## config.mk

```make
export PLATFORM = asap7
export DESIGN_NAME = sc_axi_master_bridge
export DESIGN_NICKNAME = d
export VERILOG_FILES = /design/src/rtl/sc_axi_master_bridge.sv
export SDC_FILE = /design/constraint.sdc
export NUM_CORES = 1
export LEC_CHECK = 0
export ABC_CLOCK_PERIOD_IN_PS = 230
export BUFFER_PORTS_ARGS = -buffer_cell BUFx2_ASAP7_75t_R
export CORE_MARGIN = 2
export CORE_UTILIZATION = 25
export CORNER = BC
export DETAILED_ROUTE_END_ITERATION = 8
export GPL_TIMING_DRIVEN = 0
export MAX_ROUTING_LAYER = M5
export PLACE_DENSITY = 0.58
export SETUP_SLACK_MARGIN = 5.0
export SKIP_CTS_REPAIR_TIMING = 1
export SYNTH_ARGS = -nofsm -noshare
export SYNTH_HDL_FRONTEND = slang
export SYNTH_SLANG_ARGS = --single-unit
```

## constraint.sdc

```tcl
# times in ps, capacitances in fF
create_clock -name clk -period 230 [get_ports clk]
set_input_delay 46 -clock clk [delete_from_list [all_inputs] [get_ports clk]]
set_output_delay 46 -clock clk [all_outputs]
set_load 5 [all_outputs]
```

## src/rtl/sc_axi_master_bridge.sv

```systemverilog
// sc_axi_master_bridge: sequences SystemC-side request/response transactions
// onto an AXI4 master port. It runs one transaction at a time with INCR bursts,
// counts beats, passes back-pressure through in both directions, and records
// protocol and stall-timeout errors in sticky flags.
module sc_axi_master_bridge #(
  parameter int DATA_WIDTH     = 64,
  parameter int ADDR_WIDTH     = 40,
  parameter int ID_WIDTH       = 12,
  parameter int TIMEOUT_CYCLES = 1024
) (
  input  logic                    clk,
  input  logic                    rst_n,
  // SystemC request
  input  logic                    sc_req_valid,
  output logic                    sc_req_ready,
  input  logic                    sc_req_we,
  input  logic [ADDR_WIDTH-1:0]   sc_req_addr,
  input  logic [ID_WIDTH-1:0]     sc_req_id,
  input  logic [7:0]              sc_req_len,
  // SystemC write data
  input  logic                    sc_wd_valid,
  output logic                    sc_wd_ready,
  input  logic [DATA_WIDTH-1:0]   sc_wd_data,
  input  logic [DATA_WIDTH/8-1:0] sc_wd_strb,
  // SystemC response
  output logic                    sc_rsp_valid,
  input  logic                    sc_rsp_ready,
  output logic                    sc_rsp_we,
  output logic [ID_WIDTH-1:0]     sc_rsp_id,
  output logic [1:0]              sc_rsp_resp,
  output logic                    sc_rsp_last,
  output logic [DATA_WIDTH-1:0]   sc_rsp_data,
  // AXI write address
  output logic [ID_WIDTH-1:0]     axi_awid,
  output logic [ADDR_WIDTH-1:0]   axi_awaddr,
  output logic [7:0]              axi_awlen,
  output logic [2:0]              axi_awsize,
  output logic [1:0]              axi_awburst,
  output logic                    axi_awvalid,
  input  logic                    axi_awready,
  // AXI write data
  output logic [DATA_WIDTH-1:0]   axi_wdata,
  output logic [DATA_WIDTH/8-1:0] axi_wstrb,
  output logic                    axi_wlast,
  output logic                    axi_wvalid,
  input  logic                    axi_wready,
  // AXI write response
  input  logic [ID_WIDTH-1:0]     axi_bid,
  input  logic [1:0]              axi_bresp,
  input  logic                    axi_bvalid,
  output logic                    axi_bready,
  // AXI read address
  output logic [ID_WIDTH-1:0]     axi_arid,
  output logic [ADDR_WIDTH-1:0]   axi_araddr,
  output logic [7:0]              axi_arlen,
  output logic [2:0]              axi_arsize,
  output logic [1:0]              axi_arburst,
  output logic                    axi_arvalid,
  input  logic                    axi_arready,
  // AXI read data
  input  logic [ID_WIDTH-1:0]     axi_rid,
  input  logic [DATA_WIDTH-1:0]   axi_rdata,
  input  logic [1:0]              axi_rresp,
  input  logic                    axi_rlast,
  input  logic                    axi_rvalid,
  output logic                    axi_rready,
  // Status
  output logic                    busy,
  output logic                    proto_err,
  output logic                    timeout_err
);
  localparam int               STRB_W = DATA_WIDTH / 8;
  localparam int               CNT_W  = $clog2(TIMEOUT_CYCLES + 1);
  localparam logic [2:0]       AXSIZE = 3'($clog2(STRB_W));
  localparam logic [CNT_W-1:0] TO_MAX = CNT_W'(TIMEOUT_CYCLES);

  typedef enum logic [2:0] {
    IDLE, WR_ADDR, WR_DATA, WR_RESP, RSP, RD_ADDR, RD_DATA
  } state_e;

  state_e                state_q, state_d;
  logic [ADDR_WIDTH-1:0] addr_q, addr_d;
  logic [ID_WIDTH-1:0]   id_q, id_d;
  logic [7:0]            len_q, len_d;
  logic [7:0]            beat_q, beat_d;
  logic [CNT_W-1:0]      stall_q, stall_d;
  logic [ID_WIDTH-1:0]   bid_q, bid_d;
  logic [1:0]            bresp_q, bresp_d;
  logic                  proto_q, proto_d;
  logic                  tmo_q, tmo_d;

  logic hs;        // AXI-side handshake completed this cycle
  logic wait_st;   // state waits on the AXI side
  logic hold;      // SystemC side is withholding, cycle is not a stall
  logic last_beat;

  // Address-channel fields come straight from the latched request.
  assign axi_awid    = id_q;
  assign axi_awaddr  = addr_q;
  assign axi_awlen   = len_q;
  assign axi_awsize  = AXSIZE;
  assign axi_awburst = 2'b01;
  assign axi_arid    = id_q;
  assign axi_araddr  = addr_q;
  assign axi_arlen   = len_q;
  assign axi_arsize  = AXSIZE;
  assign axi_arburst = 2'b01;
  assign busy        = (state_q != IDLE);
  assign proto_err   = proto_q;
  assign timeout_err = tmo_q;
  assign last_beat   = (beat_q == len_q);

  // Next-state, handshake outputs, beat counting, error and stall tracking.
  always_comb begin
    state_d      = state_q;
    addr_d       = addr_q;
    id_d         = id_q;
    len_d        = len_q;
    beat_d       = beat_q;
    bid_d        = bid_q;
    bresp_d      = bresp_q;
    proto_d      = proto_q;
    tmo_d        = tmo_q;
    stall_d      = stall_q;
    hs           = 1'b0;
    wait_st      = 1'b0;
    hold         = 1'b0;
    sc_req_ready = 1'b0;
    sc_wd_ready  = 1'b0;
    sc_rsp_valid = 1'b0;
    sc_rsp_we    = 1'b0;
    sc_rsp_id    = '0;
    sc_rsp_resp  = '0;
    sc_rsp_last  = 1'b0;
    sc_rsp_data  = '0;
    axi_awvalid  = 1'b0;
    axi_wvalid   = 1'b0;
    axi_wdata    = '0;
    axi_wstrb    = '0;
    axi_wlast    = 1'b0;
    axi_bready   = 1'b0;
    axi_arvalid  = 1'b0;
    axi_rready   = 1'b0;
    case (state_q)
      IDLE: begin
        sc_req_ready = 1'b1;
        if (sc_req_valid) begin
          addr_d  = sc_req_addr;
          id_d    = sc_req_id;
          len_d   = sc_req_len;
          state_d = sc_req_we ? WR_ADDR : RD_ADDR;
        end
      end
      WR_ADDR: begin
        wait_st     = 1'b1;
        axi_awvalid = 1'b1;
        if (axi_awready) begin
          hs      = 1'b1;
          beat_d  = '0;
          state_d = WR_DATA;
        end
      end
      WR_DATA: begin
        wait_st     = 1'b1;
        hold        = !sc_wd_valid;
        axi_wvalid  = sc_wd_valid;
        sc_wd_ready = axi_wready;
        axi_wdata   = sc_wd_data;
        axi_wstrb   = sc_wd_strb;
        axi_wlast   = last_beat;
        if (sc_wd_valid && axi_wready) begin
          hs     = 1'b1;
          beat_d = beat_q + 8'd1;
          if (last_beat) state_d = WR_RESP;
        end
      end
      WR_RESP: begin
        wait_st    = 1'b1;
        axi_bready = 1'b1;
        if (axi_bvalid) begin
          hs      = 1'b1;
          bid_d   = axi_bid;
          bresp_d = axi_bresp;
          if (axi_bid != id_q) proto_d = 1'b1;
          state_d = RSP;
        end
      end
      RSP: begin
        sc_rsp_valid = 1'b1;
        sc_rsp_we    = 1'b1;
        sc_rsp_last  = 1'b1;
        sc_rsp_id    = bid_q;
        sc_rsp_resp  = bresp_q;
        if (sc_rsp_ready) state_d = IDLE;
      end
      RD_ADDR: begin
        wait_st     = 1'b1;
        axi_arvalid = 1'b1;
        if (axi_arready) begin
          hs      = 1'b1;
          beat_d  = '0;
          state_d = RD_DATA;
        end
      end
      RD_DATA: begin
        wait_st      = 1'b1;
        hold         = !sc_rsp_ready;
        sc_rsp_valid = axi_rvalid;
        axi_rready   = sc_rsp_ready;
        sc_rsp_id    = axi_rid;
        sc_rsp_data  = axi_rdata;
        sc_rsp_resp  = axi_rresp;
        sc_rsp_last  = axi_rlast;
        if (axi_rvalid && sc_rsp_ready) begin
          hs     = 1'b1;
          beat_d = beat_q + 8'd1;
          // rlast must coincide exactly with the final counted beat
          if ((axi_rlast != last_beat) || (axi_rid != id_q)) proto_d = 1'b1;
          if (axi_rlast) state_d = IDLE;
        end
      end
      default: state_d = IDLE;
    endcase
    // Stall counter: cleared by progress, saturates at the timeout threshold.
    if (hs || (state_d != state_q)) begin
      stall_d = '0;
    end else if (wait_st && !hold && (stall_q != TO_MAX)) begin
      stall_d = stall_q + CNT_W'(1);
    end
    if (stall_d == TO_MAX) tmo_d = 1'b1;
  end

  // State and context registers; reset abandons any transaction in flight.
  always_ff @(posedge clk or negedge rst_n) begin
    if (!rst_n) begin
      state_q <= IDLE;
      addr_q  <= '0;
      id_q    <= '0;
      len_q   <= '0;
      beat_q  <= '0;
      stall_q <= '0;
      bid_q   <= '0;
      bresp_q <= '0;
      proto_q <= 1'b0;
      tmo_q   <= 1'b0;
    end else begin
      state_q <= state_d;
      addr_q  <= addr_d;
      id_q    <= id_d;
      len_q   <= len_d;
      beat_q  <= beat_d;
      stall_q <= stall_d;
      bid_q   <= bid_d;
      bresp_q <= bresp_d;
      proto_q <= proto_d;
      tmo_q   <= tmo_d;
    end
  end

endmodule

```

# ---- Yosys cells after proc, flatten, opt, wreduce, memory -nomap -nowiden
# Index checks and enable logic that the tools add are counted.
dict set report totals {
  out_inout_bits 294
  wordCells 97
  regBits 98
  in_bits 236
}
dict set report classes {
  n_reduce_logical 18
  muxes 47
  n_eq_ne 20
  add_sub_neg 2
}
# op count
set op_table {}
lappend op_table {{two-way mux 64 bit} 2}
lappend op_table {{two-way mux 8 bit} 5}
lappend op_table {{one-hot mux 8 bit (4 select lines)} 1}
lappend op_table {{two-way mux 3 bit} 10}
lappend op_table {{inequality test 12 bit} 2}
lappend op_table {{one-hot mux 12 bit (2 select lines)} 1}
lappend op_table {{two-way mux 11 bit} 2}
lappend op_table {{one-hot mux 3 bit (7 select lines)} 1}
lappend op_table {{two-way mux 1 bit} 19}
lappend op_table {{inequality test 2 bit (second input constant)} 7}
lappend op_table {{adder 11 x 1 -> 11 bit (second input constant)} 1}
lappend op_table {{== test 11 bit (second input constant)} 1}
lappend op_table {{inequality test 11 bit (second input constant)} 1}
lappend op_table {{AND reduction 5 bit} 2}
lappend op_table {{== test 3 bit (second input constant)} 3}
lappend op_table {{adder 8 x 1 -> 8 bit (second input constant)} 1}
lappend op_table {{== test 8 bit} 1}
lappend op_table {{one-hot mux 1 bit (2 select lines)} 4}
lappend op_table {{== test 3 x 2 -> 1 bit (second input constant)} 2}
lappend op_table {{one-hot mux 1 bit (5 select lines)} 1}
lappend op_table {{OR reduction 5 bit} 1}
lappend op_table {{logical AND 1 bit} 4}
lappend op_table {{one-hot mux 2 bit (2 select lines)} 1}
lappend op_table {{AND reduction 2 bit} 2}
lappend op_table {{other kinds (9)} 12}

# ---- Depth between registers and ports, before layout
# Gate-level depths: netlist of the first run.
dict set report depth {
  ltp_word 8
  ltp_mapped 8
  depth_no_buf 6
}

# ---- Least setup slack after synthesis of the first run
# Ideal clock, no wire load.
dict set report synth_path {
  path_kind {register to output}
  start {register state_q[2]}
  end {output sc_rsp_id[10]}
  arrival_time_ps 200.3
  path_stages_with_launch 8
  t_required_ps 184.0
  slack_ps -16.3
  path_buffers 4
  cell_sequence {DFFASRHQNx1 > BUFx2 > INVx1 > BUFx2 > AND3x1 > BUFx2 > BUFx2 > AO32x1}
}
dict set report synth_between {
  elab_chain_len 2
  elab_cells_between_ends 3
  cone_classes {eq/ne (2); mux (1)}
}
# element line
set synth_rtl {}
lappend synth_rtl {{from (decl)} 81} ;# state_e state_q, state_d;
lappend synth_rtl {{from (signal assigned)} 247} ;# state_q <= state_d;
lappend synth_rtl {{== test 3 bit} 144} ;# case (state_q)
lappend synth_rtl {{one-hot mux 12 bit (2 select lines) (*)} 144}
lappend synth_rtl {{to (decl)} 29} ;# output logic [ID_WIDTH-1:0] sc_rsp_id,
# Every way passes the cells marked *; elsewhere a longest branch is shown, timed or not.

# ---- Final worst setup path of the first run
# Same ends and word-level chain as after synthesis.

==> results.json, run 1 <==
{
  "port_buffers": 517,
  "postRouteAntennaNets": 0,
  "coreArea_sq_um": 372,
  "routed_wl_microns": 4240,
  "syn_to_final_growth_pct": 74.8,
  "end_kind": "output port",
  "r2r_slack_ps": -9,
  "gp_congestion": 0.634,
  "power.share.clock_pct": 7.1,
  "setup_viol": 165,
  "overflow": 0,
  "dr.pass1.iters": 4,
  "clk_pin_slew_ps": 24,
  "yosysUniqueCellTypes": 35,
  "cp_common_cell": "BUFx6f",
  "yosys.area_share.simple_pct": 28.9,
  "synth_comb_area_leader": "simple AND/OR/NAND/NOR gates",
  "routedWlPerCell_microns": 2.68,
  "drive_above_1_share_pct": 62.6,
  "dr_wl_m4_microns": 681,
  "final_nets": 1673,
  "cts_num_sinks": 98,
  "worst_pin_slew_ps": 128,
  "synth_warnings": 1,
  "slew_violations": 0,
  "cp-start-kind": "register",
  "dieArea_sq_um": 552,
  "status": "finished with violations",
  "fin_skew_ps": 3.84,
  "final_area_sq_um": 166,
  "synth_compound_area_share_pct": 12.6,
  "hold_violations": 0,
  "finalCoreUtilization_pct": 44.7,
  "drtIter0Drc": 158,
  "timing.max_cap.violations": 0,
  "routed_via_density": 6.17,
  "rsz0062_at_grt": "yes",
  "worstSetupPathType": "register to output port",
  "m2Wirelength_microns": 1440,
  "crit_chain": "BUFx6f > INVx4 > BUFx6f > AND3x4 > BUFx12f > BUFx12f > AO32x2 > BUFx6f",
  "ir_drop_uv": 6330,
  "initial_utilization_pct": 25.6,
  "vias": 9780,
  "cts_made_buffers": 9,
  "p_per_area_nw_per_um2": 35500,
  "leakage_nw": 114,
  "tns_ps": -6218,
  "critical_path_arrival_ps": 234,
  "globalRouteTotalUtil_pct": 10.9,
  "nFillCells": 1834,
  "die_y_microns": 23.5,
  "fp.dieW_microns": 23.5,
  "grt_pass1_wl_microns": 5680,
  "cp_slowest_cell": "DFFASRHQNx1",
  "yosys.area_share.adder_pct": 0,
  "post-route-drc-count": 0,
  "synth-xor-area-share_pct": 5.74,
  "ys_seq_elements": 98,
  "grt_max_degree": 42,
  "avgSynthCellArea_sq_um": 0.124,
  "switchingPower_mw": 2.66,
  "fin_ws_ps": -49.7,
  "pin_count": 530,
  "max_slew_margin_pct": 60.1,
  "post-place-ws_ps": -31.8,
  "pwr-share-seq_pct": 18.7,
  "max_freq_ghz": 3.57,
  "grt_pass1_vias": 9005,
  "fp-row-count": 71,
  "p_int_mw": 3.23,
  "clk_latency_ps": 51,
  "synth_area_sq_um": 95.0,
  "root_buffer": "BUFx4",
  "p_comb_share_pct": 74.2,
  "min_path_type": "primary input to async pin",
  "cts_tree": "built",
  "hpwl_microns": 3460,
  "cts_buffer_depth": 2,
  "critPathMaxStageDelay_ps": 50,
  "m3_length_microns": 1780,
  "syn_inst": 769,
  "hold_ws_ps": 9.14,
  "min_period_ps": 280,
  "violations": "negative setup slack",
  "sw_frac_of_total_pct": 45.2,
  "diodes": 0,
  "placed_area_sq_um": 142,
  "cp_max_fo": 8,
  "period_share_pct": 122,
  "critPathRequiredTime_ps": 184,
  "htreeDepth": 3,
  "yosysSeqAreaShare_pct": 39.1
}
logic make-up (layout without fill, tap and decap cells):
logic type,after synthesis,in the layout
simple gates,306,306
compound gates,120,120
buf+inv,209,776
other cells,2,108
xor+xnor,34,34
flops,98,98
state kept, by name (all words and copies together), names as in the netlist, 2 cells and up:
signal / cells
beat_q: 8
axi_arid: 12
bid_q: 12
bresp_q: 2
axi_arlen: 8
stall_q: 11
axi_araddr: 40
state_q: 3
power by group through the flow:
stage / logic [mW] / clock network [mW] / registers (mW)
CTS: 3.62 / 0.430 / 1.11
global route: 4.53 / 0.449 / 1.12
global placement: 3.61 / 0 / 1.12
finish: 4.37 / 0.419 / 1.10
detailed placement: 3.62 / 0 / 1.12
floorplan: 2.61 / 0 / 1.10
Yosys cell counts, drive strengths merged:
cell type,count,share of area (%)
AND2,160,15
OA21,3,0.32
OR3,8,0.74
AO31,1,0.25
XNOR2,20,3.4
AO21,82,7.6
AOI22,3,0.46
AND3,96,8.8
AO221,1,0.15
OA211,3,0.37
INV,88,4.1
AO22,1,0.14
AND4,6,0.64
XOR2,14,2.4
OA22,2,0.31
AOI211,1,0.18
DFFASRHQN,98,39
AND5,3,0.37
AOI21,2,0.25
OR4,11,1.2
TIELO,1,0.046
OR5,4,0.49
OR2,2,0.18
BUF,121,9.5
TIEHI,1,0.046
OAI21,7,0.86
NAND2,11,1.0
NOR2,3,0.28
NOR3,2,0.34
AO32,14,1.7
stage by stage:
stage               total power, mW  std cells
finish                         5.90       1584
global route                   6.10       1584
CTS                            5.16       1552
detailed placement             4.74       1536
global placement               4.73       1534
floorplan                      3.71        875
worst max-delay path: cells and delay by family (launching register included):
family / cells / cell delay, ps
simple gates: 1 / 19
buf+inv: 6 / 82
flops: 1 / 50
compound gates: 1 / 26
path summary, 6_finish.rpt:
path,from,endpoint,cells past startpoint
setup / recovery,state_q[2],sc_rsp_id[10],8
hold / removal,rst_n,timeout_err,1
setup reg to reg,state_q[1],stall_q[9],9
hold reg to reg,timeout_err,timeout_err,2
max in group asynchronous,rst_n,axi_arid[10],3
min in group clk,sc_req_addr[34],axi_araddr[34],3
metal layers:
layer	part of all wire (%)	GRT usage (%)	vias up
M1	-	-	3649
M2	34	16.2	5053
M3	42	14.4	801
M4	16	6.73	277
M5	8.0	4.23	0
M6	0	-	0
M7	0	-	-
placed cells by master, fill, tap and decap left out, types with 9 or more instances in the layout:
cell type | Yosys | final
AND3x1 | 96 | 93
BUFx12f | 0 | 19
BUFx3 | 1 | 54
OR4x1 | 11 | 11
INVx1 | 87 | 85
AO32x1 | 14 | 11
DFFASRHQNx1 | 98 | 98
AND2x2 | 159 | 78
BUFx2 | 117 | 458
AO21x1 | 81 | 81
NAND2x1 | 11 | 11
BUFx6f | 3 | 131
XOR2x2 | 14 | 14
XNOR2x2 | 20 | 20
TIEHIx1 | 1 | 104
BUFx4 | 0 | 9
AND2x4 | 1 | 82
cell type report:
cell class              instances  area, sq um  share of cell area (%)
clock buffers                  11         1.39                   0.834
plain buffers                 121         12.6                    7.56
clock inverters                 5        0.933                   0.562
repair buffers                551         51.2                    30.9
inverters                      88         3.98                    2.40
flip-flops and latches         98         37.1                    22.4
well taps                     142         4.14                    2.49
tie cells                     108         4.72                    2.85
multi-input cells             460         49.9                    30.1
No activity file was read; power rests on OpenSTA's default activity.
==> inputs of run 2 (changes only) <==
--- a/config.mk
+++ b/config.mk
@@ -5,15 +5,15 @@
 export SDC_FILE = /design/constraint.sdc
 export NUM_CORES = 1
 export LEC_CHECK = 0
-export ABC_CLOCK_PERIOD_IN_PS = 230
+export ABC_CLOCK_PERIOD_IN_PS = 320
 export BUFFER_PORTS_ARGS = -buffer_cell BUFx2_ASAP7_75t_R
 export CORE_MARGIN = 2
-export CORE_UTILIZATION = 25
+export CORE_UTILIZATION = 35
 export CORNER = BC
 export DETAILED_ROUTE_END_ITERATION = 8
 export GPL_TIMING_DRIVEN = 0
 export MAX_ROUTING_LAYER = M5
-export PLACE_DENSITY = 0.58
+export PLACE_DENSITY = 0.72
 export SETUP_SLACK_MARGIN = 5.0
 export SKIP_CTS_REPAIR_TIMING = 1
 export SYNTH_ARGS = -nofsm -noshare
==> constraint.sdc (replaced) <==
# times in ps, capacitances in fF
create_clock -name clk -period 320 [get_ports clk]
set_input_delay 64 -clock clk [delete_from_list [all_inputs] [get_ports clk]]
set_output_delay 64 -clock clk [all_outputs]
set_load 5 [all_outputs]
==> run 2 against run 1 <==
- the run now ends clean
- die area shrank 24%
- cell area shrank 13%
- combinational power down 41%
- clock skew rose by 0.29 ps
- wire length down 11%
- via count decreased by 4.3%
- critical path type unchanged
- largest cell class unchanged
- largest power group unchanged
- highest routed layer unchanged
==> results.json, run 2 (synthesized netlist as in run 1, its figures left out) <==
{
  "hold_violations": 0,
  "m3_length_microns": 1450,
  "cp_common_cell": "BUFx6f",
  "clk_pin_slew_ps": 23,
  "fin_skew_ps": 4.13,
  "status": "complete, no violations",
  "overflow": 0,
  "syn_to_final_growth_pct": 52.2,
  "root_buffer": "BUFx4",
  "worst_pin_slew_ps": 121,
  "dieArea_sq_um": 419,
  "cts_made_buffers": 9,
  "grt_pass1_wl_microns": 5330,
  "vias": 9364,
  "routed_wl_microns": 3770,
  "p_per_area_nw_per_um2": 25400,
  "fp.dieW_microns": 20.5,
  "dr_wl_m4_microns": 803,
  "period_share_pct": 95.3,
  "routedWlPerCell_microns": 2.46,
  "grt_pass1_vias": 8874,
  "critical_path_arrival_ps": 241,
  "rsz0062_at_grt": "no",
  "post-place-ws_ps": 26.4,
  "coreArea_sq_um": 266,
  "nFillCells": 1516,
  "die_y_microns": 20.5,
  "leakage_nw": 83.1,
  "cp_slowest_cell": "DFFASRHQNx1",
  "finalCoreUtilization_pct": 54.4,
  "final_nets": 1643,
  "pin_count": 530,
  "min_path_type": "primary input to async pin",
  "hpwl_microns": 3300,
  "diodes": 0,
  "ir_drop_uv": 6620,
  "max_freq_ghz": 3.28,
  "reg2reg_depth": 9,
  "worst-path-stages": 8,
  "worstSetupPathType": "register to output port",
  "grt_max_degree": 39,
  "dp_cells": 1514,
  "initial_utilization_pct": 35.7,
  "timing.max_cap.violations": 0,
  "cp_max_fo": 10,
  "post-route-drc-count": 0,
  "final_common_cell": "BUFx2",
  "crit_end": "sc_rsp_id[8]",
  "highest_layer": "M5",
  "cts_num_sinks": 98,
  "critPathRequiredTime_ps": 256,
  "routed_via_density": 6.11,
  "mostFrequentLayoutCells": "BUFx2, AND2x2, TIEHIx1",
  "dr.pass1.iters": 4,
  "timing.rr.end": "stall_q[5]",
  "globalRouteTotalUtil_pct": 13.4,
  "m2Wirelength_microns": 1200,
  "gp_congestion": 0.668,
  "largest_reg_flops": 40,
  "setup_viol": 0,
  "drive_above_1_share_pct": 61.5,
  "critPathMaxStageDelay_ps": 51,
  "multiInputGateArea_sq_um": 45.1,
  "cts_buffer_depth": 2,
  "postRouteAntennaNets": 0,
  "cp_num_buf_inv": 6,
  "cp_top_family": "buffers and inverters",
  "crit_start": "state_q[2]",
  "seqCellArea_sq_um": 37.1,
  "max_slew_margin_pct": 62.2,
  "end_kind": "output port",
  "port_buffers": 517,
  "r2r_slack_ps": 78,
  "fp-row-count": 60,
  "drtIter0Drc": 250,
  "fin_ws_ps": 14.9,
  "regToRegStartpoint": "state_q[2]",
  "crit_chain": "BUFx6f > INVx2 > BUFx6f > AND3x4 > BUFx6f > BUFx4f > AO32x1 > BUFx3",
  "stdcell_count": 1532,
  "slew_violations": 0,
  "clk_latency_ps": 51,
  "fin_total_pwr_mw": 3.67,
  "cts_tree": "built",
  "min_period_ps": 305,
  "htreeDepth": 3,
  "cp-start-kind": "register"
}
-- run 2: changes by cell type in the layout (fill, tap and decap cells not counted), moves of 3 or more --
cell / before / now
AND2x2: 78 / 159
AND2x4: 82 / 1
AO32x1: 11 / 14
AO32x2: 3 / 0
BUFx12f: 19 / 0
BUFx2: 458 / 616
BUFx3: 54 / 16
BUFx4f: 8 / 2
BUFx6f: 131 / 6
INVx5: 1 / 4
-- run 2: power breakdown --
part           internal [mW]  switching, mW  leakage (nW)
clock                  0.100          0.180          1.39
combinational           1.10           1.50          70.8
sequential             0.681          0.111          10.9
total                   1.88           1.79          83.1
-- run 2: worst min path at each step --
stage / startpoint / end / slack (ps)
2_1_floorplan: bid_q[11] / bid_q[11] / 46
3_3_place_gp: timeout_err / timeout_err / 45
3_5_place_dp: timeout_err / timeout_err / 44
4_1_cts: rst_n / axi_araddr[4] / 28
5_1_grt: sc_req_addr[24] / axi_araddr[24] / 27
6_report: rst_n / axi_araddr[4] / 27
-- run 2: area by class of cell --
| class | instances | area share (%) |
|---|---|---|
| Tap cell | 120 | 2.42 |
| Multi-Input combinational cell | 460 | 31.2 |
| Inverter | 88 | 2.68 |
| Clock buffer | 10 | 0.756 |
| Tie cell | 108 | 3.27 |
| Buffer | 121 | 6.58 |
| Timing Repair Buffer | 521 | 26.7 |
| Sequential cell | 98 | 25.7 |
| Clock inverter | 6 | 0.767 |
-- run 2: per-stage QoR --
step / hold slack [ps] / area (sq um) / TNS [ps]
2_1_floorplan: 46.3 / 99.6 / 0
3_3_place_gp: 44.6 / 141 / 0
3_5_place_dp: 44.4 / 141 / 0
4_1_cts: 28.3 / 144 / -1798
5_1_grt: 27.4 / 145 / 0
6_report: 27.2 / 145 / 0
-- run 2: per-layer routing --
layer  track usage [%]  vias to the layer above
M3                17.5                      844
M5                4.96                        0
M7                   -                        -
M1                   -                     3589
M2                20.3                     4698
M6                   -                        0
M4                8.58                      233
-- run 2: worst register-to-register path: stages (launching register included) --
cell,delay (ps)
DFFASRHQNx1,51
BUFx6f,20
BUFx3,14
AND3x1,13
BUFx3,19
AND2x2,24
AO221x1,29
NOR3x1,13
BUFx2,24
AND3x1,23
==> inputs of run 3 (changes only) <==
--- a/config.mk
+++ b/config.mk
@@ -14,6 +14,7 @@
 export GPL_TIMING_DRIVEN = 0
 export MAX_ROUTING_LAYER = M5
 export PLACE_DENSITY = 0.72
+export RECOVER_POWER = 100
 export SETUP_SLACK_MARGIN = 5.0
 export SKIP_CTS_REPAIR_TIMING = 1
 export SYNTH_ARGS = -nofsm -noshare
==> run 3 against run 2 <==
- utilization shrank 0.27 points
- final cell count is the same
- total power shrank 0.48%
- largest power group unchanged
- highest routed layer unchanged
==> results.json, run 3 (synthesized netlist as in run 1, its figures left out) <==
{
  "fp-row-count": 60,
  "setup_viol": 0,
  "dieArea_sq_um": 419,
  "crit_end": "axi_bready",
  "initial_utilization_pct": 35.7,
  "r2r_slack_ps": 72,
  "routed_wl_microns": 3770,
  "hold_violations": 0,
  "postRouteAntennaNets": 0,
  "cp_common_cell": "BUFx2",
  "cts_buffer_depth": 2,
  "cp_max_fo": 10,
  "final_common_cell": "BUFx2",
  "grt_max_degree": 39,
  "post-route-drc-count": 0,
  "cp_top_family": "buffers and inverters",
  "end_kind": "output port",
  "hpwl_microns": 3300,
  "cts_made_buffers": 9,
  "timing.rr.end": "stall_q[5]",
  "diodes": 0,
  "htreeDepth": 3,
  "fin_total_pwr_mw": 3.66,
  "worst_pin_slew_ps": 128,
  "dr_wl_m4_microns": 808,
  "dr.pass1.iters": 4,
  "crit_start": "state_q[0]",
  "critical_path_arrival_ps": 242,
  "hold_ws_ps": 25.2,
  "fin_skew_ps": 4.05,
  "root_buffer": "BUFx4",
  "drive_above_1_share_pct": 61.5,
  "m2Wirelength_microns": 1200,
  "routed_via_density": 6.12,
  "tns_ps": 0,
  "largest_reg_flops": 40,
  "clk_latency_ps": 51,
  "critPathRequiredTime_ps": 256,
  "leakage_nw": 82.1,
  "mostFrequentLayoutCells": "BUFx2, AND2x2, TIEHIx1",
  "globalRouteTotalUtil_pct": 13.4,
  "m3_length_microns": 1440,
  "cts_num_sinks": 98,
  "drtIter0Drc": 250,
  "pin_count": 530,
  "cts_tree": "built",
  "timing.max_cap.violations": 0,
  "min_period_ps": 306,
  "final_nets": 1643,
  "die_y_microns": 20.5,
  "period_share_pct": 95.8,
  "grt_pass1_vias": 8874,
  "port_buffers": 517,
  "cp-start-kind": "register",
  "slew_violations": 0,
  "ir_drop_uv": 6590,
  "grt_pass1_wl_microns": 5330,
  "cp_num_buf_inv": 5,
  "regToRegStartpoint": "state_q[2]",
  "fp.dieW_microns": 20.5,
  "max_freq_ghz": 3.26,
  "vias": 9383,
  "coreArea_sq_um": 266,
  "worst-path-stages": 6,
  "max_slew_margin_pct": 60.1,
  "min_path_type": "primary input to async pin",
  "syn_to_final_growth_pct": 51.5,
  "gp_congestion": 0.668,
  "p_per_area_nw_per_um2": 25400,
  "routedWlPerCell_microns": 2.46,
  "cp_slowest_cell": "DFFASRHQNx1",
  "crit_chain": "BUFx2 > INVx1 > AND3x1 > BUFx2 > BUFx2 > BUFx2",
  "rsz0062_at_grt": "no",
  "reg2reg_depth": 9,
  "overflow": 0,
  "critPathMaxStageDelay_ps": 41,
  "clk_pin_slew_ps": 24,
  "status": "complete, no violations",
  "worstSetupPathType": "register to output port"
}
## run 3: changes by cell type in the layout (fill, tap and decap cells not counted)
cell,previous run,this run
AND2x4,1,0
BUFx6f,6,5
AND2x2,159,160
BUFx3,16,10
BUFx2,616,625
BUFx16f,2,0
## run 3: how the worst min path moves through the flow
stage / cells after the start / to / slack [ps] / from
2_1_floorplan: 2 / bid_q[11] / 46 / bid_q[11]
3_3_place_gp: 2 / timeout_err / 45 / timeout_err
3_5_place_dp: 2 / timeout_err / 44 / timeout_err
4_1_cts: 1 / axi_araddr[4] / 28 / rst_n
5_1_grt: 1 / axi_araddr[4] / 26 / rst_n
6_report: 1 / axi_araddr[4] / 25 / rst_n
## run 3: power breakdown
group / switching, mW / internal, mW
Clock: 0.179 / 0.100
Combinational: 1.50 / 1.09
Sequential: 0.111 / 0.681
Total: 1.79 / 1.87
## run 3: cell type report
type / instances / area [sq um]
flip-flops and latches: 98 / 37.1
multi-input cells: 460 / 45.0
fillers: 1516 / 122
tie cells: 108 / 4.72
well taps: 120 / 3.50
clock buffers: 10 / 1.09
inverters: 88 / 3.88
plain buffers: 121 / 9.36
repair buffers: 521 / 38.0
clock inverters: 6 / 1.11
## run 3: per-stage QoR
stage          area (sq um)  std cells  utilization, %  setup slack, ps
6_report                144       1532            54.1             13.6
3_5_place_dp            141       1514            53.2             26.4
4_1_cts                 144       1530            54.0            -31.9
2_1_floorplan          99.6        875               -             55.7
5_1_grt                 144       1532            54.1             2.77
3_3_place_gp            141       1512            52.9             25.9
## run 3: layer usage
layer | vias to the layer above | part of all wire, % | track usage [%]
M6 | 0 | 0 | -
M2 | 4702 | 32 | 20.3
M5 | 0 | 8.5 | 4.96
M4 | 235 | 21 | 8.58
M3 | 857 | 38 | 17.5
M1 | 3589 | - | -
M7 | - | 0 | -
